--- src/rtl/pipe_pkg.sv ---
// pipe_pkg: shared definitions for the integer-pipeline hazard controller.
//   - hz_state_e : hazard FSM states (RUN, LU_STALL, DC_STALL)
//   - STG_*      : bit index of each inter-stage register in en_reg/flush
//   - OP_*       : 6-bit opcodes seen in the decode stage
package pipe_pkg;

  typedef enum logic [1:0] {
    RUN      = 2'd0,
    LU_STALL = 2'd1,
    DC_STALL = 2'd2
  } hz_state_e;

  localparam int STG_FETCH  = 0;
  localparam int STG_DECODE = 1;
  localparam int STG_ALU    = 2;
  localparam int STG_MEM    = 3;

  localparam logic [5:0] OP_ARITH  = 6'b000000;
  localparam logic [5:0] OP_CMP    = 6'b000001;
  localparam logic [5:0] OP_ADDI   = 6'b000010;
  localparam logic [5:0] OP_LOADB  = 6'b000011;
  localparam logic [5:0] OP_LOADW  = 6'b000100;
  localparam logic [5:0] OP_STOREB = 6'b000101;
  localparam logic [5:0] OP_STOREW = 6'b000110;
  localparam logic [5:0] OP_MVL    = 6'b000111;
  localparam logic [5:0] OP_MVH    = 6'b001000;
  localparam logic [5:0] OP_MVI    = 6'b001001;
  localparam logic [5:0] OP_BEQ    = 6'b001010;
  localparam logic [5:0] OP_BNE    = 6'b001011;
  localparam logic [5:0] OP_JAL    = 6'b001100;
  localparam logic [5:0] OP_JUMP   = 6'b001101;

endpackage

--- src/rtl/pipe_hazard_ctrl_if.sv ---
// pipe_hazard_ctrl_if: bundle between the integer pipeline and its hazard controller.
//   master : pipeline side - drives decode/ALU hazard info and cache stalls,
//            receives register enables, flushes, status and perf counters.
//   slave  : hazard controller side (pipe_hazard_ctrl).
interface pipe_hazard_ctrl_if #(
  parameter int STAGES = 4,
  parameter int REG_W  = 5,
  parameter int CNT_W  = 32
);
  logic [5:0]        opcode_d;
  logic [REG_W-1:0]  rega_d;
  logic [REG_W-1:0]  regb_d;
  logic              ex_is_load;
  logic [REG_W-1:0]  ex_regd;
  logic              branch_taken_ex;
  logic              block_pipe_instr_cache;
  logic              block_pipe_data_cache;
  logic [STAGES-1:0] en_reg;
  logic [STAGES-1:0] flush;
  logic              injecting_nop;
  logic              lu_busy;
  logic [CNT_W-1:0]  cnt_dc;
  logic [CNT_W-1:0]  cnt_ic;
  logic [CNT_W-1:0]  cnt_lu;
  logic [CNT_W-1:0]  cnt_br;

  modport master (
    output opcode_d, rega_d, regb_d, ex_is_load, ex_regd, branch_taken_ex,
           block_pipe_instr_cache, block_pipe_data_cache,
    input  en_reg, flush, injecting_nop, lu_busy, cnt_dc, cnt_ic, cnt_lu, cnt_br
  );

  modport slave (
    input  opcode_d, rega_d, regb_d, ex_is_load, ex_regd, branch_taken_ex,
           block_pipe_instr_cache, block_pipe_data_cache,
    output en_reg, flush, injecting_nop, lu_busy, cnt_dc, cnt_ic, cnt_lu, cnt_br
  );
endinterface

--- src/rtl/hazard_src_decode.sv ---
// hazard_src_decode: combinational source-register usage decode.
//   opcode_d_i : opcode in the decode stage
//   uses_a_o   : instruction reads regA
//   uses_b_o   : instruction reads regB
module hazard_src_decode
  import pipe_pkg::*;
(
  input  logic [5:0] opcode_d_i,
  output logic       uses_a_o,
  output logic       uses_b_o
);

  always_comb begin
    uses_a_o = 1'b1;
    uses_b_o = 1'b0;
    case (opcode_d_i)
      OP_ARITH, OP_CMP, OP_STOREB, OP_STOREW, OP_BEQ, OP_BNE: begin
        uses_a_o = 1'b1;
        uses_b_o = 1'b1;
      end
      OP_MVL, OP_MVH, OP_MVI: begin
        uses_a_o = 1'b0;
        uses_b_o = 1'b0;
      end
      OP_ADDI, OP_LOADB, OP_LOADW, OP_JAL, OP_JUMP: begin
        uses_a_o = 1'b1;
        uses_b_o = 1'b0;
      end
      default: begin
        uses_a_o = 1'b1;
        uses_b_o = 1'b0;
      end
    endcase
  end

endmodule

--- src/rtl/pipe_hazard_ctrl.sv ---
// pipe_hazard_ctrl: stall/flush controller for the integer pipeline.
// Produces per-stage register enables and flushes from cache stalls, taken
// branches and load-use hazards. A small FSM counts multi-cycle load-use
// bubbles and keeps an in-progress bubble sequence alive across data-cache
// freezes.
//   clk, reset : clock, asynchronous active-high reset
//   bus        : pipe_hazard_ctrl_if.slave (hazard inputs, en_reg/flush,
//                injecting_nop, lu_busy, perf counters)
// Build option: define HAZARD_PERF_EN to build the saturating performance
// counters; otherwise cnt_* are tied to zero.
module pipe_hazard_ctrl
  import pipe_pkg::*;
#(
  parameter int STAGES     = 4,
  parameter int REG_W      = 5,
  parameter int LU_BUBBLES = 1,
  parameter int CNT_W      = 32
) (
  input  logic                clk,
  input  logic                reset,
  pipe_hazard_ctrl_if.slave   bus
);

  localparam logic [1:0] S_RUN = RUN;
  localparam logic [1:0] S_LU  = LU_STALL;
  localparam logic [1:0] S_DC  = DC_STALL;

  logic              uses_a, uses_b, hazard;
  logic [1:0]        state_q, state_d, eff_state;
  logic [2:0]        bub_q, bub_d;
  logic              ret_q, ret_d;       // 1 = return to LU_STALL
  logic [STAGES-1:0] en_d, flush_d;
  logic              inj_d;
  logic              dc_rule, br_rule, lu_rule;

  hazard_src_decode u_dec (
    .opcode_d_i (bus.opcode_d),
    .uses_a_o   (uses_a),
    .uses_b_o   (uses_b)
  );

  assign hazard = bus.ex_is_load && (bus.ex_regd != '0) &&
                  ((uses_a && (bus.rega_d == bus.ex_regd)) ||
                   (uses_b && (bus.regb_d == bus.ex_regd)));

  // Leaving DC_STALL, the lower-priority rules act as if in the saved state.
  assign eff_state = (state_q == S_DC) ? (ret_q ? S_LU : S_RUN) : state_q;

  always_comb begin
    en_d    = '1;
    flush_d = '0;
    inj_d   = 1'b0;
    state_d = eff_state;
    bub_d   = bub_q;
    ret_d   = ret_q;
    dc_rule = 1'b0;
    br_rule = 1'b0;
    lu_rule = 1'b0;
    // Outputs sit at their reset values for the whole time reset is high.
    if (!reset) begin
      if (bus.block_pipe_data_cache) begin
        dc_rule = 1'b1;
        en_d    = '0;
        state_d = S_DC;
        ret_d   = (eff_state == S_LU);
      end else if (bus.branch_taken_ex && (eff_state == S_RUN)) begin
        // en_reg[FETCH] stays 1 so the redirect is captured even on an I$ miss.
        br_rule             = 1'b1;
        flush_d[STG_FETCH]  = 1'b1;
        flush_d[STG_DECODE] = 1'b1;
      end else if ((hazard && (eff_state == S_RUN)) || (eff_state == S_LU)) begin
        lu_rule             = 1'b1;
        en_d[STG_FETCH]     = 1'b0;
        en_d[STG_DECODE]    = 1'b0;
        flush_d[STG_ALU]    = 1'b1;
        if (eff_state == S_RUN) begin
          if (LU_BUBBLES > 1) begin
            bub_d   = 3'(LU_BUBBLES - 1);
            state_d = S_LU;
          end
        end else begin
          bub_d   = bub_q - 3'd1;
          state_d = (bub_q == 3'd1) ? S_RUN : S_LU;
        end
      end else if (bus.block_pipe_instr_cache) begin
        en_d[STG_FETCH]     = 1'b0;
        flush_d[STG_DECODE] = 1'b1;
        inj_d               = 1'b1;
      end
    end
  end

  assign bus.en_reg        = en_d;
  assign bus.flush         = flush_d;
  assign bus.injecting_nop = inj_d;
  assign bus.lu_busy       = !reset && (state_q == S_LU);

  always_ff @(posedge clk or posedge reset) begin
    if (reset) begin
      state_q <= S_RUN;
      bub_q   <= 3'd0;
      ret_q   <= 1'b0;
    end else begin
      state_q <= state_d;
      bub_q   <= bub_d;
      ret_q   <= ret_d;
    end
  end

`ifdef HAZARD_PERF_EN
  logic [CNT_W-1:0] cnt_dc_q, cnt_ic_q, cnt_lu_q, cnt_br_q;

  function automatic logic [CNT_W-1:0] sat_inc(input logic [CNT_W-1:0] v);
    return (&v) ? v : v + {{(CNT_W-1){1'b0}}, 1'b1};
  endfunction

  always_ff @(posedge clk or posedge reset) begin
    if (reset) begin
      cnt_dc_q <= '0;
      cnt_ic_q <= '0;
      cnt_lu_q <= '0;
      cnt_br_q <= '0;
    end else begin
      if (dc_rule) cnt_dc_q <= sat_inc(cnt_dc_q);
      if (inj_d)   cnt_ic_q <= sat_inc(cnt_ic_q);
      if (lu_rule) cnt_lu_q <= sat_inc(cnt_lu_q);
      if (br_rule) cnt_br_q <= sat_inc(cnt_br_q);
    end
  end

  assign bus.cnt_dc = cnt_dc_q;
  assign bus.cnt_ic = cnt_ic_q;
  assign bus.cnt_lu = cnt_lu_q;
  assign bus.cnt_br = cnt_br_q;
`else
  assign bus.cnt_dc = '0;
  assign bus.cnt_ic = '0;
  assign bus.cnt_lu = '0;
  assign bus.cnt_br = '0;
`endif

endmodule

--- src/flat_wrapper.sv ---
// flat-port wrapper written by rule: the top's interface ports become plain ports
module pipe_hazard_ctrl_flat import pipe_pkg::*;
#(
  parameter int STAGES     = 4,
  parameter int REG_W      = 5,
  parameter int LU_BUBBLES = 1,
  parameter int CNT_W      = 32
)
  (clk, reset, bus_opcode_d, bus_rega_d, bus_regb_d, bus_ex_is_load, bus_ex_regd, bus_branch_taken_ex, bus_block_pipe_instr_cache, bus_block_pipe_data_cache, bus_en_reg, bus_flush, bus_injecting_nop, bus_lu_busy, bus_cnt_dc, bus_cnt_ic, bus_cnt_lu, bus_cnt_br);
  pipe_hazard_ctrl_if #(.STAGES(STAGES), .REG_W(REG_W), .CNT_W(CNT_W)) bus_i ();
  input  logic clk;
  input  logic reset;
  input wire logic [$bits(bus_i.opcode_d)-1:0] bus_opcode_d;
  input wire logic [$bits(bus_i.rega_d)-1:0] bus_rega_d;
  input wire logic [$bits(bus_i.regb_d)-1:0] bus_regb_d;
  input wire logic [$bits(bus_i.ex_is_load)-1:0] bus_ex_is_load;
  input wire logic [$bits(bus_i.ex_regd)-1:0] bus_ex_regd;
  input wire logic [$bits(bus_i.branch_taken_ex)-1:0] bus_branch_taken_ex;
  input wire logic [$bits(bus_i.block_pipe_instr_cache)-1:0] bus_block_pipe_instr_cache;
  input wire logic [$bits(bus_i.block_pipe_data_cache)-1:0] bus_block_pipe_data_cache;
  output wire logic [$bits(bus_i.en_reg)-1:0] bus_en_reg;
  output wire logic [$bits(bus_i.flush)-1:0] bus_flush;
  output wire logic [$bits(bus_i.injecting_nop)-1:0] bus_injecting_nop;
  output wire logic [$bits(bus_i.lu_busy)-1:0] bus_lu_busy;
  output wire logic [$bits(bus_i.cnt_dc)-1:0] bus_cnt_dc;
  output wire logic [$bits(bus_i.cnt_ic)-1:0] bus_cnt_ic;
  output wire logic [$bits(bus_i.cnt_lu)-1:0] bus_cnt_lu;
  output wire logic [$bits(bus_i.cnt_br)-1:0] bus_cnt_br;
  assign bus_i.opcode_d = bus_opcode_d;
  assign bus_i.rega_d = bus_rega_d;
  assign bus_i.regb_d = bus_regb_d;
  assign bus_i.ex_is_load = bus_ex_is_load;
  assign bus_i.ex_regd = bus_ex_regd;
  assign bus_i.branch_taken_ex = bus_branch_taken_ex;
  assign bus_i.block_pipe_instr_cache = bus_block_pipe_instr_cache;
  assign bus_i.block_pipe_data_cache = bus_block_pipe_data_cache;
  assign bus_en_reg = bus_i.en_reg;
  assign bus_flush = bus_i.flush;
  assign bus_injecting_nop = bus_i.injecting_nop;
  assign bus_lu_busy = bus_i.lu_busy;
  assign bus_cnt_dc = bus_i.cnt_dc;
  assign bus_cnt_ic = bus_i.cnt_ic;
  assign bus_cnt_lu = bus_i.cnt_lu;
  assign bus_cnt_br = bus_i.cnt_br;
  pipe_hazard_ctrl #(.STAGES(STAGES), .REG_W(REG_W), .LU_BUBBLES(LU_BUBBLES), .CNT_W(CNT_W)) u_core (.clk(clk), .reset(reset), .bus(bus_i));
endmodule
--- config.mk ---
export PLATFORM = ihp-sg13g2
export DESIGN_NAME = pipe_hazard_ctrl_flat
export DESIGN_NICKNAME = d
export VERILOG_FILES = /design/src/rtl/pipe_pkg.sv /design/src/rtl/pipe_hazard_ctrl_if.sv /design/src/rtl/hazard_src_decode.sv /design/src/rtl/pipe_hazard_ctrl.sv /design/src/flat_wrapper.sv
export SDC_FILE = /design/constraint.sdc
export NUM_CORES = 1
export LEC_CHECK = 0
export BUFFER_PORTS_ARGS = -buffer_cell sg13g2_buf_2
export CORE_MARGIN = 20
export CORE_UTILIZATION = 31
export DETAILED_ROUTE_END_ITERATION = 6
export PLACE_DENSITY = 0.75
export SLEW_MARGIN = 30
export SYNTH_ARGS = -nofsm -noshare
export SYNTH_HDL_FRONTEND = slang
export SYNTH_HIERARCHICAL = 1
export SYNTH_SLANG_ARGS = --single-unit
--- constraint.sdc ---
create_clock -name clk -period 1.25 [get_ports clk]
set_input_delay 0.25 -clock clk [delete_from_list [all_inputs] [get_ports clk]]
set_output_delay 0.25 -clock clk [all_outputs]
set_load 0.02 [all_outputs]
# Word-level counts from Yosys, hierarchy flattened
# Memory sizes are Yosys's and may differ from the RTL's.
# Index checks and enable logic that the tools add are counted.
dict set report totals {
  word_cells 57
  n_memories 1
  register_bits 6
  mem_bits_ro 32
  inputBits 27
}
dict set report op_classes {
  reduce_logical 15
  n_eq_ne 6
  n_addsub 1
  muxes 27
  bitwise 4
}
# memory words word_bits rd rd_clocked_by_memory_dff wr line
set memory_table {}
lappend memory_table {{(no name shown)} 16 2 1 0 0 hazard_src_decode.sv:16} ;# case (opcode_d_i)
# operator count
set ops {}
lappend ops {{$mux 2} 10}
lappend ops {{$mux 1} 14}
lappend ops {{$eq 5x5->1} 2}
lappend ops {{$logic_and 1x1->1} 7}
lappend ops {{$mux 3} 2}
lappend ops {{$reduce_and 5->1} 1}
lappend ops {{$reduce_bool 5->1} 1}
lappend ops {{$eq 2x1->1 const B} 2}
lappend ops {{$logic_not 2->1} 2}
lappend ops {{$mux 4} 1}
lappend ops {{$not 1->1} 4}
lappend ops {{$eq 3x1->1 const B} 1}
lappend ops {{$sub 3x1->3 const B} 1}
lappend ops {{$eq 2x2->1 const B} 1}
lappend ops {{$logic_or 1x1->1} 2}
lappend ops {{$reduce_and 2->1} 1}
lappend ops {{$logic_not 1->1} 1}

# Depth between registers and ports, before layout
# Gate-level depths: netlist of run 1.
dict set report logic_depth {
  word_depth 11
  ltp_mapped 7
}

# Hierarchy
# Netlist of run 1, hierarchy kept.
# mod instances seq_area_each_um2 area_each_um2 cells_per_inst
set modules_own_cells {}
lappend modules_own_cells {pipe_hazard_ctrl 1 293.9 1841.6 193}
lappend modules_own_cells {hazard_src_decode 1 0.0 128.8 12}

# Worst setup path before layout of run 1
# No wires, ideal clock.
dict set report synth_timing {
  kind {input -> output}
  startpoint {input bus_opcode_d[3]}
  endpoint {output bus_injecting_nop}
  path_buffers 0
  cell_stages 7
  arrival_time_ps 1051
  path_slack_ps -51
  required_time_ps 1000
  cell_sequence {inv_1 and4_2 o21ai_1 and2_1 a22oi_1 o21ai_1 nor3_1}
}
dict set report synth_via {
  elab_chain_len 11
}
# element line
set synth_rtl {}
lappend synth_rtl {{start, declared} flat_wrapper.sv:13} ;# input wire logic [$bits(bus_i.opcode_d)-1:0] bus_opcode_d;
lappend synth_rtl {{$mem_v2 16x2} n/a}
lappend synth_rtl {{$mux 2} hazard_src_decode.sv:16}
lappend synth_rtl {{via u_core.uses_a} pipe_hazard_ctrl.sv:28} ;# logic uses_a, uses_b, hazard;
lappend synth_rtl {{$logic_and 1x1->1} pipe_hazard_ctrl.sv:43} ;# ((uses_a && (bus.rega_d == bus.ex_regd)) ||
lappend synth_rtl {{$logic_or 1x1->1} pipe_hazard_ctrl.sv:43}
lappend synth_rtl {{$logic_and 1x1->1} pipe_hazard_ctrl.sv:42} ;# assign hazard = bus.ex_is_load && (bus.ex_regd != '0) &&
lappend synth_rtl {{$logic_and 1x1->1} pipe_hazard_ctrl.sv:71} ;# end else if ((hazard && (eff_state == S_RUN)) || (eff_state == S_LU)) begin
lappend synth_rtl {{$logic_or 1x1->1} pipe_hazard_ctrl.sv:71}
lappend synth_rtl {{$mux 1} pipe_hazard_ctrl.sv:71}
lappend synth_rtl {{$mux 1} pipe_hazard_ctrl.sv:66} ;# end else if (bus.branch_taken_ex && (eff_state == S_RUN)) begin
lappend synth_rtl {{$mux 1} pipe_hazard_ctrl.sv:61} ;# if (bus.block_pipe_data_cache) begin
lappend synth_rtl {{$mux 1} pipe_hazard_ctrl.sv:60} ;# if (!reset) begin
lappend synth_rtl {{end, declared} flat_wrapper.sv:23} ;# output wire logic [$bits(bus_i.injecting_nop)-1:0] bus_injecting_nop;
# The timed path passes the listed nets, and every way through them passes these cells.

# Final worst setup path of run 1
dict set report layout_timing {
  startpoint {input bus_opcode_d[0]}
  endpoint {output bus_flush[2]}
}
dict set report layout_via {
  elab_chain_len 11
}
# element line
set layout_rtl {}
lappend layout_rtl {{$mem_v2 16x2} n/a}
lappend layout_rtl {{$mux 2} hazard_src_decode.sv:16}
lappend layout_rtl {{via u_core.uses_b} pipe_hazard_ctrl.sv:28}
lappend layout_rtl {{$logic_and 1x1->1} pipe_hazard_ctrl.sv:44} ;# (uses_b && (bus.regb_d == bus.ex_regd)));
lappend layout_rtl {{$logic_or 1x1->1} pipe_hazard_ctrl.sv:43}
lappend layout_rtl {{$logic_and 1x1->1} pipe_hazard_ctrl.sv:42}
lappend layout_rtl {{$logic_and 1x1->1} pipe_hazard_ctrl.sv:71}
lappend layout_rtl {{$logic_or 1x1->1} pipe_hazard_ctrl.sv:71}
lappend layout_rtl {{$mux 1} pipe_hazard_ctrl.sv:71}
lappend layout_rtl {{$mux 1} pipe_hazard_ctrl.sv:66}
lappend layout_rtl {{$mux 3} pipe_hazard_ctrl.sv:61}
lappend layout_rtl {{$mux 3} pipe_hazard_ctrl.sv:60}
lappend layout_rtl {{end, declared} flat_wrapper.sv:22} ;# output wire logic [$bits(bus_i.flush)-1:0] bus_flush;
# The timed path passes the listed nets, and every way through them passes these cells.

==> tab_implementation.tex, run 1 <==
\begin{tabular}{lr}
\hline
Metric & Value \\
\hline
\multicolumn{2}{l}{\textbf{Clock network}} \\
Clock tree sinks & 6 \\
Htree depth & 1 \\
Clock transition at the registers of the reported paths & 0.03 ns \\
TritonCTS clock tree & built \\
Clock latency at the later pin of the worst-skew pair & between 0.15 and 0.2 ns \\
Buffer cell driving the clock tree root & sg13g2\_buf\_4 \\
Max clock buf depth & 2 \\
Inserted Clock Buffers & 3 \\
\multicolumn{2}{l}{\textbf{Detailed routing}} \\
Final routed DRC violation total & 0 \\
Vias after detailed routing & 831 \\
Wire length on Metal4 & approximately 40 µm \\
Detailed-route vias per instance & 3.337 \\
Number of nets still failing antenna checks after routing & 0 \\
Iteration count of the initial detailed-routing pass & 4 \\
Routed length on Metal2 & 3699 µm \\
DRC marker count from the first detailed-route iteration & 51 \\
Detail-routed net length per standard cell & 24.38 µm \\
Total Wirelength & 6071 µm \\
Metal3 Wirelength & 2331 µm \\
\multicolumn{2}{l}{\textbf{Cells and area}} \\
Final cell count without fillers & 249 \\
Number of antenna diodes & 0 \\
Fraction of the core area covered by cells at the end of the flow & 0.4188 \\
Design Area, Final & 2508 µm² \\
Proportion of layout cells with a drive suffix above 1 & 0.1928 \\
Number of filler instances in the final layout & between 400 and 500 \\
Area added between synthesis and finish & 27.26\% \\
\# nets final & 278 \\
\multicolumn{2}{l}{\textbf{Timing}} \\
Worst clock skew & 0.001562 ns \\
Endpoints failing setup & 5 \\
Clock period minus worst slack & 1.409 ns \\
Final worst-path cycle share & 1.127 \\
Final-layout worst hold slack & 0.2776 ns \\
Normalized max-slew margin & 0.9049 \\
Max Transition Viols Final & 0 \\
Least-Margin Pin Slew & 0.2384 ns \\
Post-route setup slack & -0.1590 ns \\
Setup TNS & -0.6796 ns \\
Max-fanout violation count & 0 \\
Peak Freq & 709.7 MHz \\
Hold violation total from the final report & 0 \\
Setup repair after global routing missed its margin & true \\
\multicolumn{2}{l}{\textbf{Worst setup path}} \\
Kind of start point of the critical path & primary input \\
Worst setup path startpoint & bus\_opcode\_d[0] \\
CP Data Required Time & 1.00 ns \\
Slowest CP cell & sg13g2\_buf\_2 \\
CP Max Fanout & 5 \\
Largest stage delay on the critical path & 0.13 ns \\
Critical path capture point type & primary output \\
Buf/Inv on CP & 3 \\
Arrival time reported for the critical path endpoint & 1.16 ns \\
Critical R2R Launch & u\_core/state\_q[1]\$\_DFF\_PP0\_ \\
CP Cell Sequence & buf\_16, nand3b\_1, a21o\_1, a21oi\_2, and2\_1, a22oi\_1, o21ai\_1, buf\_2, and2\_1, buf\_8 \\
Cell family with most CP delay & compound AO/OA/AOI/OAI gates \\
Cell mode on critical path & sg13g2\_and2\_1 \\
Path type of the worst setup path & in2out \\
\multicolumn{2}{l}{\textbf{Run}} \\
Max\_cap viols & 0 \\
\multicolumn{2}{l}{\textbf{Logic synthesis}} \\
Leading cell types by total area after synthesis & sg13g2\_buf\_1 48\%, sg13g2\_dfrbpq\_1 15\%, sg13g2\_xor2\_1 7.4\%, sg13g2\_o21ai\_1 2.8\%, sg13g2\_nand2b\_1 2.3\% \\
Post-Syn Area & 1970 µm² \\
Most used flip-flop cell after synthesis & sg13g2\_dfrbpq\_1 \\
Synthesized instance count & 205 \\
Dominant cell by count in the synthesized netlist & sg13g2\_buf\_1 \\
Yosys top cell area share & 0.4788 \\
Mean instance size in the synthesized netlist & 9.612 µm² \\
Number of synthesis warnings & 5 \\
Cell taking the most area after synthesis & sg13g2\_buf\_1 \\
Number of distinct library cells after synthesis & 26 \\
Number of flip-flops and latches in the synthesized netlist & 6 \\
Post-synthesis sequential area ratio & 0.1492 \\
Ranking of synthesized cells by instance count & 130 x sg13g2\_buf\_1, 10 x sg13g2\_xor2\_1, 7 x sg13g2\_inv\_1 \\
\multicolumn{2}{l}{\textbf{GRT}} \\
Wire length of the first global-routing pass & a little over 8000 µm \\
Number of global-route vias before repair & 940 \\
Largest net degree at the start of global routing & 8 \\
Global route total overflow & 0 \\
Antenna violations before repair & 0 \\
Overall track demand over capacity in global routing & 0.05575 \\
\multicolumn{2}{l}{\textbf{Floorplan}} \\
Taps Inserted & 0 \\
Die Y-Extent & around 120 µm \\
Floorplan die width & 119.7 µm \\
Placeable core region & 5988 µm² \\
I/O Pins & 165 \\
Effective utilization at floorplan & 0.3291 \\
Number of standard-cell rows in the floorplan & 20 \\
Area of the die & 14330 µm² \\
\multicolumn{2}{l}{\textbf{Power}} \\
Power density of the placed cells & 402.3 nW/µm² \\
Internal power & around 0.61 mW \\
Share of power burned in registers & 0.399 \\
Reported net switching power & 0.4005 mW \\
Net Sw Frac & 0.3970 \\
Worst ir drop on vdd & 1105 µV \\
Clk network pwr share & 0.132 \\
Combinational cell fraction of total power & 0.469 \\
Leak & $\sim$220 nW \\
\multicolumn{2}{l}{\textbf{Outcome}} \\
Violated checks & negative setup slack \\
Run status & complete, but fails checks \\
\multicolumn{2}{l}{\textbf{Placed design}} \\
RePlAce Congestion & 0.6089 \\
Total of buffers placed on input and output ports & 35 \\
Instance count after placement with tap cells included & $\sim$250 \\
Area of placed instances & 2324 µm² \\
Half-perimeter wire length after placement & 5579 µm \\
\multicolumn{2}{l}{\textbf{Worst hold path}} \\
Hold path startpoint & u\_core/bub\_q[2]\$\_DFFE\_PP0P\_ \\
Kind of path behind the tightest hold check & reg2reg \\
\hline
\end{tabular}
per-layer routing:
| metal | vias up | global-route usage | share of wire |
|---|---|---|---|
| Metal1 | 476 | - | - |
| Metal3 | 6 | 0.07869 | 0.38 |
| Metal5 | - | 0 | 0 |
| Metal4 | 0 | 0 | 0.0066 |
| Metal2 | 349 | 0.1542 | 0.61 |
cells in the final DEF (no fill, tap or decap), drive strengths merged:
master  count
a21o        2
a21oi       5
a22oi       1
and2        4
and4        1
buf        46
dfrbpq      6
inv         7
mux2        1
nand2       1
nand2b      5
nand3       1
nand3b      1
nor2        5
nor2b       3
nor3        4
nor4        3
o21ai       6
or2         4
or4         1
tielo     129
xnor2       3
xor2       10
final timing paths:
| kind | endpoint | slack [ns] | depth (start not counted) |
|---|---|---|---|
| hold reg to reg | u_core/bub_q[2]$_DFFE_PP0P_ | 0.28 | 1 |
| min in group asynchronous | u_core/state_q[0]$_DFF_PP0_ | 0.47 | 2 |
| hold / removal | u_core/bub_q[2]$_DFFE_PP0P_ | 0.28 | 1 |
| setup / recovery | bus_flush[2] | -0.16 | 10 |
| setup reg to reg | u_core/bub_q[2]$_DFFE_PP0P_ | 0.25 | 5 |
| max in group asynchronous | u_core/bub_q[0]$_DFFE_PP0P_ | 0.76 | 2 |
area by class of cell:
type / instances / area, µm² / share of cell area
multi-input combinational: 61 / 707.6 / 0.2822
timing repair buffer: 43 / 486.3 / 0.1939
tie: 129 / 936.2 / 0.3734
inverter: 7 / 39.92 / 0.01592
clock buffer: 3 / 43.55 / 0.01737
sequential: 6 / 293.9 / 0.1172
state kept, by name, summed over array words and instances, names as in the netlist:
| signal | flops |
|---|---|
| u_core/bub_q | 3 |
| u_core/ret_q | 1 |
| u_core/state_q | 2 |
logic make-up (layout without fill, tap and decap cells):
| group | after synthesis | count (layout) | synth area share |
|---|---|---|---|
| compound gates | 14 | 14 | 0.07181 |
| xor+xnor | 13 | 13 | 0.09577 |
| buf+inv | 137 | 53 | 0.4982 |
| flops | 6 | 6 | 0.1492 |
| mux | 1 | 1 | 0.009208 |
| other cells | 1 | 129 | 0.003683 |
| simple gates | 33 | 33 | 0.1722 |
timing repair:
item                       4_1_cts  5_1_grt
gates resized for setup          6        5
pin swaps                        9        9
hold endpoints to repair         0        0
setup buffers                    1        0
hold buffers                     0        0
setup endpoints to repair        5        6
per-stage QoR:
stage,setup slack [ns],total power [mW]
after global routing,-0.2270,1.074
after detailed placement,-0.1866,0.8084
after CTS,-0.1397,0.9685
after global placement,-0.1711,0.8028
final,-0.1590,1.009
after floorplan,-0.03404,0.7920
power groups by stage:
stage / Sequential (mW) / Combinational, mW / Clock [mW]
4_1_cts: 0.404 / 0.427 / 0.137
2_1_floorplan: 0.394 / 0.398 / 0
5_1_grt: 0.410 / 0.517 / 0.147
6_report: 0.403 / 0.473 / 0.133
3_5_place_dp: 0.406 / 0.402 / 0
3_3_place_gp: 0.404 / 0.399 / 0
Power figures use the tool's default switching activity.
==> run 2, diff against run 1 <==
Settings changed: CORE_UTILIZATION 31 to 32, CTS_CLUSTER_SIZE set to 4, PLACE_DENSITY 0.75 to 0.77, SYNTH_HIERARCHICAL 1 to unset.
==> run 2 against run 1 <==
Effect of this change:
- the flow still finishes with violations (negative setup slack)
- combinational power rose by 20%
- area after synthesis is 1.6% higher
- flip-flop and latch count is the same
- die area shrank 1.1%
- total power is 9.8% higher
- hold slack gained 0.012 ns
- first-iteration DRC count decreased by 29%
- maximum frequency rose by 2.8%
==> tab_implementation.tex, run 2 <==
\begin{tabular}{lr}
\hline
Metric & Value \\
\hline
\multicolumn{2}{l}{\textbf{Clock network}} \\
TritonCTS clock tree & built \\
Clock transition at the registers of the reported paths & 0.03 ns (about the same) \\
Hold-fix buffers at CTS & 0 (unchanged) \\
Htree depth & 1 (unchanged) \\
Max clock buf depth & 2 (unchanged) \\
Clock tree sinks & 6 (unchanged) \\
Inserted Clock Buffers & 3 (unchanged) \\
Clock latency at the later pin of the worst-skew pair & 0.16 ns (about the same) \\
Buffer cell driving the clock tree root & sg13g2\_buf\_4 \\
\multicolumn{2}{l}{\textbf{Worst hold path}} \\
Kind of path behind the tightest hold check & reg2reg \\
\multicolumn{2}{l}{\textbf{Worst setup path}} \\
Largest stage delay on the critical path & 0.20 ns (+0.07 ns) \\
Slowest CP cell & sg13g2\_a221oi\_1 \\
Critical path capture point type & primary output \\
Arrival time reported for the critical path endpoint & 1.12 ns (-0.04 ns) \\
Path type of the worst setup path & in2out \\
Kind of start point of the critical path & primary input \\
CP Cell Sequence & buf\_16, nor2b\_2, a22oi\_1, or3\_1, a221oi\_1, and3\_1, buf\_8 \\
Buf/Inv on CP & 2 (-1) \\
CP Max Fanout & 3 (-2) \\
Cell family with most CP delay & simple AND/OR/NAND/NOR gates \\
CP Data Required Time & 1.00 ns (about the same) \\
\multicolumn{2}{l}{\textbf{Logic synthesis}} \\
Leading cell types by total area after synthesis & sg13g2\_buf\_1 47\%, sg13g2\_dfrbpq\_1 15\%, sg13g2\_xnor2\_1 7.3\%, sg13g2\_a21o\_1 3.2\%, sg13g2\_nor2\_1 2.5\% \\
Number of flip-flops and latches in the synthesized netlist & 6 (unchanged) \\
Ranking of synthesized cells by instance count & 130 x sg13g2\_buf\_1, 10 x sg13g2\_xnor2\_1, 9 x sg13g2\_inv\_1 \\
Cell taking the most area after synthesis & sg13g2\_buf\_1 \\
Number of synthesis warnings & 1 (-4) \\
Mean instance size in the synthesized netlist & 9.530 µm² (-0.85\%) \\
Number of distinct library cells after synthesis & 25 (-3.8\%) \\
Yosys top cell area share & 0.4715 (-0.007371) \\
Post-Syn Area & 2001 µm² (+1.6\%) \\
Most used flip-flop cell after synthesis & sg13g2\_dfrbpq\_1 \\
Post-synthesis sequential area ratio & 0.1469 (-0.002296) \\
Synthesized instance count & 210 (+2.4\%) \\
Dominant cell by count in the synthesized netlist & sg13g2\_buf\_1 \\
\multicolumn{2}{l}{\textbf{Cells and area}} \\
Area added between synthesis and finish & 35.36\% \\
Number of flip-flops in the largest register & 3 (unchanged) \\
Fraction of the core area covered by cells at the end of the flow & 0.4552 (+0.03640) \\
Proportion of layout cells with a drive suffix above 1 & 0.1962 (+0.003383) \\
\# nets final & 289 (+4.0\%) \\
Most common cell after layout, fill and taps aside & sg13g2\_tielo \\
Design Area, Final & 2709 µm² (+8.0\%) \\
Leading registers by flop count & u\_core.bub\_q (3), u\_core.state\_q (2), u\_core.ret\_q (1) \\
Final cell count without fillers & 260 (+4.4\%) \\
Register bank with the most flops & u\_core.bub\_q \\
Top library cells by usage in the layout, fill and taps aside & 129 x sg13g2\_tielo, 27 x sg13g2\_buf\_2, 12 x sg13g2\_buf\_1 \\
Number of antenna diodes & 0 (unchanged) \\
\multicolumn{2}{l}{\textbf{Detailed routing}} \\
Routed length on Metal2 & 3659 µm (-1.1\%) \\
Detailed-route vias per instance & 3.573 (+7.1\%) \\
Wire length on Metal4 & 149 µm (+270\%) \\
Iteration count of the initial detailed-routing pass & 4 (unchanged) \\
Total Wirelength & 6481 µm (+6.8\%) \\
Detail-routed net length per standard cell & 24.93 µm (+2.2\%) \\
Final routed DRC violation total & 0 (unchanged) \\
Metal3 Wirelength & 2672 µm (+15\%) \\
Vias after detailed routing & 929 (+12\%) \\
Number of nets still failing antenna checks after routing & 0 (unchanged) \\
DRC marker count from the first detailed-route iteration & 36 (-29\%) \\
\multicolumn{2}{l}{\textbf{Placed design}} \\
Area of placed instances & 2384 µm² (+2.6\%) \\
DP Worst Slack & -0.1434 ns (+0.04323 ns) \\
RePlAce Congestion & 0.6138 (+0.80\%) \\
Total of buffers placed on input and output ports & 35 (unchanged) \\
Half-perimeter wire length after placement & 5781 µm (+3.6\%) \\
Instance count after placement with tap cells included & 254 (+3.7\%) \\
\multicolumn{2}{l}{\textbf{Timing}} \\
Final worst-path cycle share & 1.096 (-0.03078) \\
Clock period minus worst slack & 1.371 ns (-0.03848 ns) \\
Hold violation total from the final report & 0 (unchanged) \\
Least-Margin Pin Slew & 0.1981 ns (-0.04029 ns) \\
Worst clock skew & 0.001293 ns (-0.0002692 ns) \\
Final-layout worst hold slack & 0.2892 ns (+0.01162 ns) \\
Setup TNS & -0.5648 ns (+0.1148 ns) \\
Post-route setup slack & -0.1205 ns (+0.03848 ns) \\
Max-fanout violation count & 0 (unchanged) \\
Endpoints failing setup & 5 (unchanged) \\
Normalized max-slew margin & 0.9210 (+0.01607) \\
Max Transition Viols Final & 0 (unchanged) \\
Setup repair after global routing missed its margin & true \\
Peak Freq & 729.7 MHz (+2.8\%) \\
\multicolumn{2}{l}{\textbf{Floorplan}} \\
Floorplan die width & 119.1 µm (-0.54\%) \\
I/O Pins & 165 (unchanged) \\
Number of standard-cell rows in the floorplan & 20 (unchanged) \\
Area of the die & 14180 µm² (-1.1\%) \\
Die Y-Extent & 119.1 µm (-0.54\%) \\
Effective utilization at floorplan & 0.3363 (+0.007190) \\
Taps Inserted & 0 (unchanged) \\
Placeable core region & 5951 µm² (-0.61\%) \\
\multicolumn{2}{l}{\textbf{Power}} \\
Final Total Pwr & 1.108 mW (+9.8\%) \\
Power density of the placed cells & 408.9 nW/µm² (+1.6\%) \\
Leak & 215.2 nW (-3.3\%) \\
Worst ir drop on vdd & 3120 µV (+180\%) \\
\multicolumn{2}{l}{\textbf{GRT}} \\
Antenna violations before repair & 0 (unchanged) \\
Wire length of the first global-routing pass & 8755 µm (+8.2\%) \\
Global route total overflow & 0 (unchanged) \\
Number of global-route vias before repair & 996 (+6.0\%) \\
Overall track demand over capacity in global routing & 0.06022 (+0.004473) \\
Largest net degree at the start of global routing & 7 (-1) \\
\multicolumn{2}{l}{\textbf{Outcome}} \\
Run status & complete, but fails checks \\
Violated checks & negative setup slack \\
\multicolumn{2}{l}{\textbf{Run}} \\
Max\_cap viols & 0 (unchanged) \\
\hline
\end{tabular}
==> run 2: cell count changes after synthesis, sizes merged, moves of 3 or more <==
cell   delta
or2       -3
xor2      -8
nand2     +4
xnor2     +7
a21o      +3
==> run 2: timing repair <==
action / 4_1_cts / 5_1_grt
gates cloned: 0 / 0
gates resized for setup: 14 / 10
endpoints found under the setup margin: 5 / 5
pin swaps: 12 / 6
setup buffers: 2 / 1
==> run 2: area by class of cell <==
class	count	area, µm²
flip-flops and latches	6	293.9
clock buffers	3	43.55
fillers	380	3242
multi-input cells	64	753.0
repair buffers	49	633.2
tie cells	129	936.2
inverters	9	48.99
==> run 2: final timing paths <==
path / start / slack, ns / to / cells past startpoint
max: bus_opcode_d[0] / -0.12 / bus_injecting_nop / 7
min reg2reg: u_core.bub_q[2]$_DFFE_PP0P_ / 0.29 / u_core.bub_q[2]$_DFFE_PP0P_ / 1
max in group asynchronous: reset / 0.76 / u_core.state_q[1]$_DFF_PP0_ / 2
max reg2reg: u_core.state_q[1]$_DFF_PP0_ / 0.19 / u_core.bub_q[2]$_DFFE_PP0P_ / 7
min: u_core.bub_q[2]$_DFFE_PP0P_ / 0.29 / u_core.bub_q[2]$_DFFE_PP0P_ / 1
min in group asynchronous: reset / 0.47 / u_core.bub_q[0]$_DFFE_PP0P_ / 2
==> run 2: power breakdown <==
part / internal [mW] / switching, mW
logic: 0.207 / 0.360
registers: 0.369 / 0.0372
clock network: 0.0873 / 0.0465
total: 0.664 / 0.444
==> run 2: kinds of logic after synthesis <==
| group | share of synthesized area |
|---|---|
| buffers and inverters | 0.4959 |
| AOI/OAI and AO/OA | 0.08881 |
| and+or+nand+nor | 0.1686 |
| muxes | 0.009067 |
| DFF | 0.1469 |
| xor gates and xnor gates | 0.08704 |
| other | 0.003627 |
==> run 2: per-layer routing <==
| metal | vias up | global-route usage | share of wire |
|---|---|---|---|
| Metal5 | - | 0 | 0 |
| Metal4 | 0 | 0.002052 | 0.023 |
| Metal3 | 21 | 0.08661 | 0.41 |
| Metal2 | 402 | 0.1628 | 0.56 |
| Metal1 | 506 | - | - |
==> run 3, diff against run 2 <==
Settings changed: CORE_ASPECT_RATIO set to 1.25.
==> run 3 against run 2 <==
Effect of this change:
- the run still ends with negative setup slack unresolved
- sequential share of layout area decreased by 0.17 points
- flip-flop and latch count unchanged
- die area increased by 0.28%
- count of clock-buffer cells in the layout unchanged
- wire length decreased by 0.65%
- clock skew decreased by 0.00064 ns
- critical path depth increased by 1
- via count decreased by 2.7%
- total power decreased by 0.61%
- critical path type unchanged
- utilization increased by 1.4 points
==> tab_implementation.tex, run 3 (synthesis results as in run 2) <==
\begin{tabular}{lr}
\hline
Metric & Value \\
\hline
\multicolumn{2}{l}{\textbf{GRT}} \\
Grt Metal2 use & 0.1490 (-0.01384) \\
GRT Metal4 Usage & 0 (-0.002052) \\
Antenna violations before repair & 0 (unchanged) \\
Wire length of the first global-routing pass & 8395 µm (-4.1\%) \\
Grt peak-use layer & Metal2 \\
Metal3 Usage GRT & 0.09141 (+0.004800) \\
Global route total overflow & 0 (unchanged) \\
Overall track demand over capacity in global routing & 0.05803 (-0.002192) \\
Number of global-route vias before repair & 988 (-0.80\%) \\
Largest net degree at the start of global routing & 7 (unchanged) \\
\multicolumn{2}{l}{\textbf{Clock network}} \\
Max clock buf depth & 2 (unchanged) \\
Clock transition at the registers of the reported paths & 0.03 ns (about the same) \\
Clock tree sinks & 6 (unchanged) \\
TritonCTS clock tree & built \\
Hold-fix buffers at CTS & 0 (unchanged) \\
Buffer cell driving the clock tree root & sg13g2\_buf\_4 \\
Htree depth & 1 (unchanged) \\
Inserted Clock Buffers & 3 (unchanged) \\
Clock latency at the later pin of the worst-skew pair & 0.16 ns (about the same) \\
\multicolumn{2}{l}{\textbf{Outcome}} \\
Run status & complete, but fails checks \\
Violated checks & negative setup slack \\
\multicolumn{2}{l}{\textbf{Detailed routing}} \\
DRC marker count from the first detailed-route iteration & 61 (+69\%) \\
Vias after detailed routing & 904 (-2.7\%) \\
Final routed DRC violation total & 0 (unchanged) \\
Number of nets still failing antenna checks after routing & 0 (unchanged) \\
Detail-routed net length per standard cell & 24.39 µm (-2.2\%) \\
Total Wirelength & 6439 µm (-0.65\%) \\
Detailed-route vias per instance & 3.424 (-4.2\%) \\
Iteration count of the initial detailed-routing pass & 4 (unchanged) \\
\multicolumn{2}{l}{\textbf{Timing}} \\
Max Transition Viols Final & 0 (unchanged) \\
Hold violation total from the final report & 0 (unchanged) \\
Setup repair after global routing missed its margin & true \\
Post-route setup slack & -0.2215 ns (-0.1010 ns) \\
Worst clock skew & 0.0006514 ns (-0.0006413 ns) \\
Normalized max-slew margin & 0.9127 (-0.008280) \\
Final-layout worst hold slack & 0.2803 ns (-0.008902 ns) \\
Max-fanout violation count & 0 (unchanged) \\
Peak Freq & 679.6 MHz (-6.9\%) \\
Least-Margin Pin Slew & 0.2188 ns (+0.02076 ns) \\
Clock period minus worst slack & 1.471 ns (+0.1010 ns) \\
Endpoints failing setup & 5 (unchanged) \\
Final worst-path cycle share & 1.177 (+0.08078) \\
\multicolumn{2}{l}{\textbf{Run}} \\
Max\_cap viols & 0 (unchanged) \\
\multicolumn{2}{l}{\textbf{Cells and area}} \\
Register bank with the most flops & u\_core.bub\_q \\
Multi-input combinational cell area & 718.5 µm² (-4.6\%) \\
Number of antenna diodes & 0 (unchanged) \\
Number of flip-flops in the largest register & 3 (unchanged) \\
Most common cell after layout, fill and taps aside & sg13g2\_tielo \\
\# nets final & 293 (+1.4\%) \\
Design Area, Final & 2752 µm² (+1.6\%) \\
Top library cells by usage in the layout, fill and taps aside & 129 x sg13g2\_tielo, 24 x sg13g2\_buf\_2, 17 x sg13g2\_buf\_1 \\
Number of filler instances in the final layout & 357 (-6.1\%) \\
Area added between synthesis and finish & 37.53\% \\
Leading registers by flop count & u\_core.bub\_q (3), u\_core.state\_q (2), u\_core.ret\_q (1) \\
Proportion of layout cells with a drive suffix above 1 & 0.1667 (-0.02949) \\
Flip-flop and latch area & 293.9 µm² (unchanged) \\
Fraction of the core area covered by cells at the end of the flow & 0.4691 (+0.01390) \\
\multicolumn{2}{l}{\textbf{Worst setup path}} \\
CP Max Fanout & 3 (unchanged) \\
Largest stage delay on the critical path & 0.20 ns (about the same) \\
Kind of start point of the critical path & primary input \\
CP Cell Sequence & buf\_16, xnor2\_1, nand4\_1, nor4\_2, a221oi\_1, buf\_1, nor2\_2, buf\_2 \\
Slowest CP cell & sg13g2\_nand4\_1 \\
Path type of the worst setup path & in2out \\
Arrival time reported for the critical path endpoint & 1.22 ns (+0.10 ns) \\
CP Data Required Time & 1.00 ns (about the same) \\
Worst R2R End & u\_core.bub\_q[2]\$\_DFFE\_PP0P\_ \\
Worst r2r path cells & 7 (unchanged) \\
Critical path capture point type & primary output \\
Critical R2R Launch & u\_core.state\_q[1]\$\_DFF\_PP0\_ \\
Reg2reg setup slack & 0.14 ns (-0.05 ns) \\
Worst setup path startpoint & bus\_ex\_regd[2] \\
\multicolumn{2}{l}{\textbf{Floorplan}} \\
I/O Pins & 165 (unchanged) \\
Area of the die & 14220 µm² (+0.28\%) \\
Floorplan die width & 110.7 µm (-7.0\%) \\
Taps Inserted & 0 (unchanged) \\
Placeable core region & 5868 µm² (-1.4\%) \\
Effective utilization at floorplan & 0.3411 (+0.004783) \\
Number of standard-cell rows in the floorplan & 22 (+10\%) \\
Die Y-Extent & 128.4 µm (+7.8\%) \\
\multicolumn{2}{l}{\textbf{Power}} \\
Power density of the placed cells & 400.0 nW/µm² (-2.2\%) \\
Leak & 209.6 nW (-2.6\%) \\
Final Total Pwr & 1.101 mW (-0.61\%) \\
Worst ir drop on vdd & 3426 µV (+9.8\%) \\
\multicolumn{2}{l}{\textbf{Placed design}} \\
Total of buffers placed on input and output ports & 35 (unchanged) \\
Area of placed instances & 2413 µm² (+1.2\%) \\
Half-perimeter wire length after placement & 5685 µm (-1.7\%) \\
RePlAce Congestion & 0.5813 (-5.3\%) \\
\multicolumn{2}{l}{\textbf{Worst hold path}} \\
Number of stages on the worst hold path & 1 (unchanged) \\
WHS Endpoint & u\_core.bub\_q[2]\$\_DFFE\_PP0P\_ \\
Kind of path behind the tightest hold check & reg2reg \\
Hold path startpoint & u\_core.bub\_q[2]\$\_DFFE\_PP0P\_ \\
\hline
\end{tabular}
## run 3: where the power goes
group          internal (mW)  total [mW]  switching, mW
Sequential             0.369       0.400         0.0307
Combinational          0.215       0.571          0.356
Clock                 0.0872       0.130         0.0426
## run 3: critical path: cells and delay by family
| family | cells | cell delay, ns |
|---|---|---|
| AO/OA/AOI/OAI | 1 | 0.15 |
| XOR/XNOR | 1 | 0.11 |
| AND/OR/NAND/NOR | 3 | 0.44 |
| buffers and inverters | 3 | 0.27 |
## run 3: area by class of cell
type | instances | area share
Clock buffer | 3 | 0.01582
Inverter | 9 | 0.01780
Multi-Input combinational cell | 64 | 0.2610
Sequential cell | 6 | 0.1068
Tie cell | 129 | 0.3401
Timing Repair Buffer | 53 | 0.2584
## run 3: stage by stage
stage / worst slack (ns) / cells / setup TNS, ns
3_5_place_dp: -0.1688 / 258 / -0.7211
5_1_grt: -0.2829 / 264 / -1.301
4_1_cts: -0.1492 / 264 / -0.6950
2_1_floorplan: 0.03757 / 338 / 0
6_report: -0.2215 / 264 / -1.019
3_3_place_gp: -0.1623 / 258 / -0.7221
## run 3: how the worst max path moves through the flow
| stage | to | slack (ns) | cells after the start |
|---|---|---|---|
| floorplan | bus_flush[1] | 0.04 | 5 |
| global placement | bus_injecting_nop | -0.16 | 7 |
| detailed placement | bus_injecting_nop | -0.17 | 7 |
| CTS | bus_flush[2] | -0.15 | 8 |
| global route | bus_flush[2] | -0.28 | 8 |
| finish | bus_flush[2] | -0.22 | 8 |
## run 3: repair_timing
action,in CTS,in global routing
resized for setup,16,4
setup buffers,3,0
pin swaps,11,5
setup endpoints to repair,5,5
## run 3: per-layer routing
layer   vias to the layer above  wire length (µm)
Metal5                        -                 0
Metal4                        0                 0
Metal3                        0              2844
Metal2                      388              3594
Metal1                      516                 -
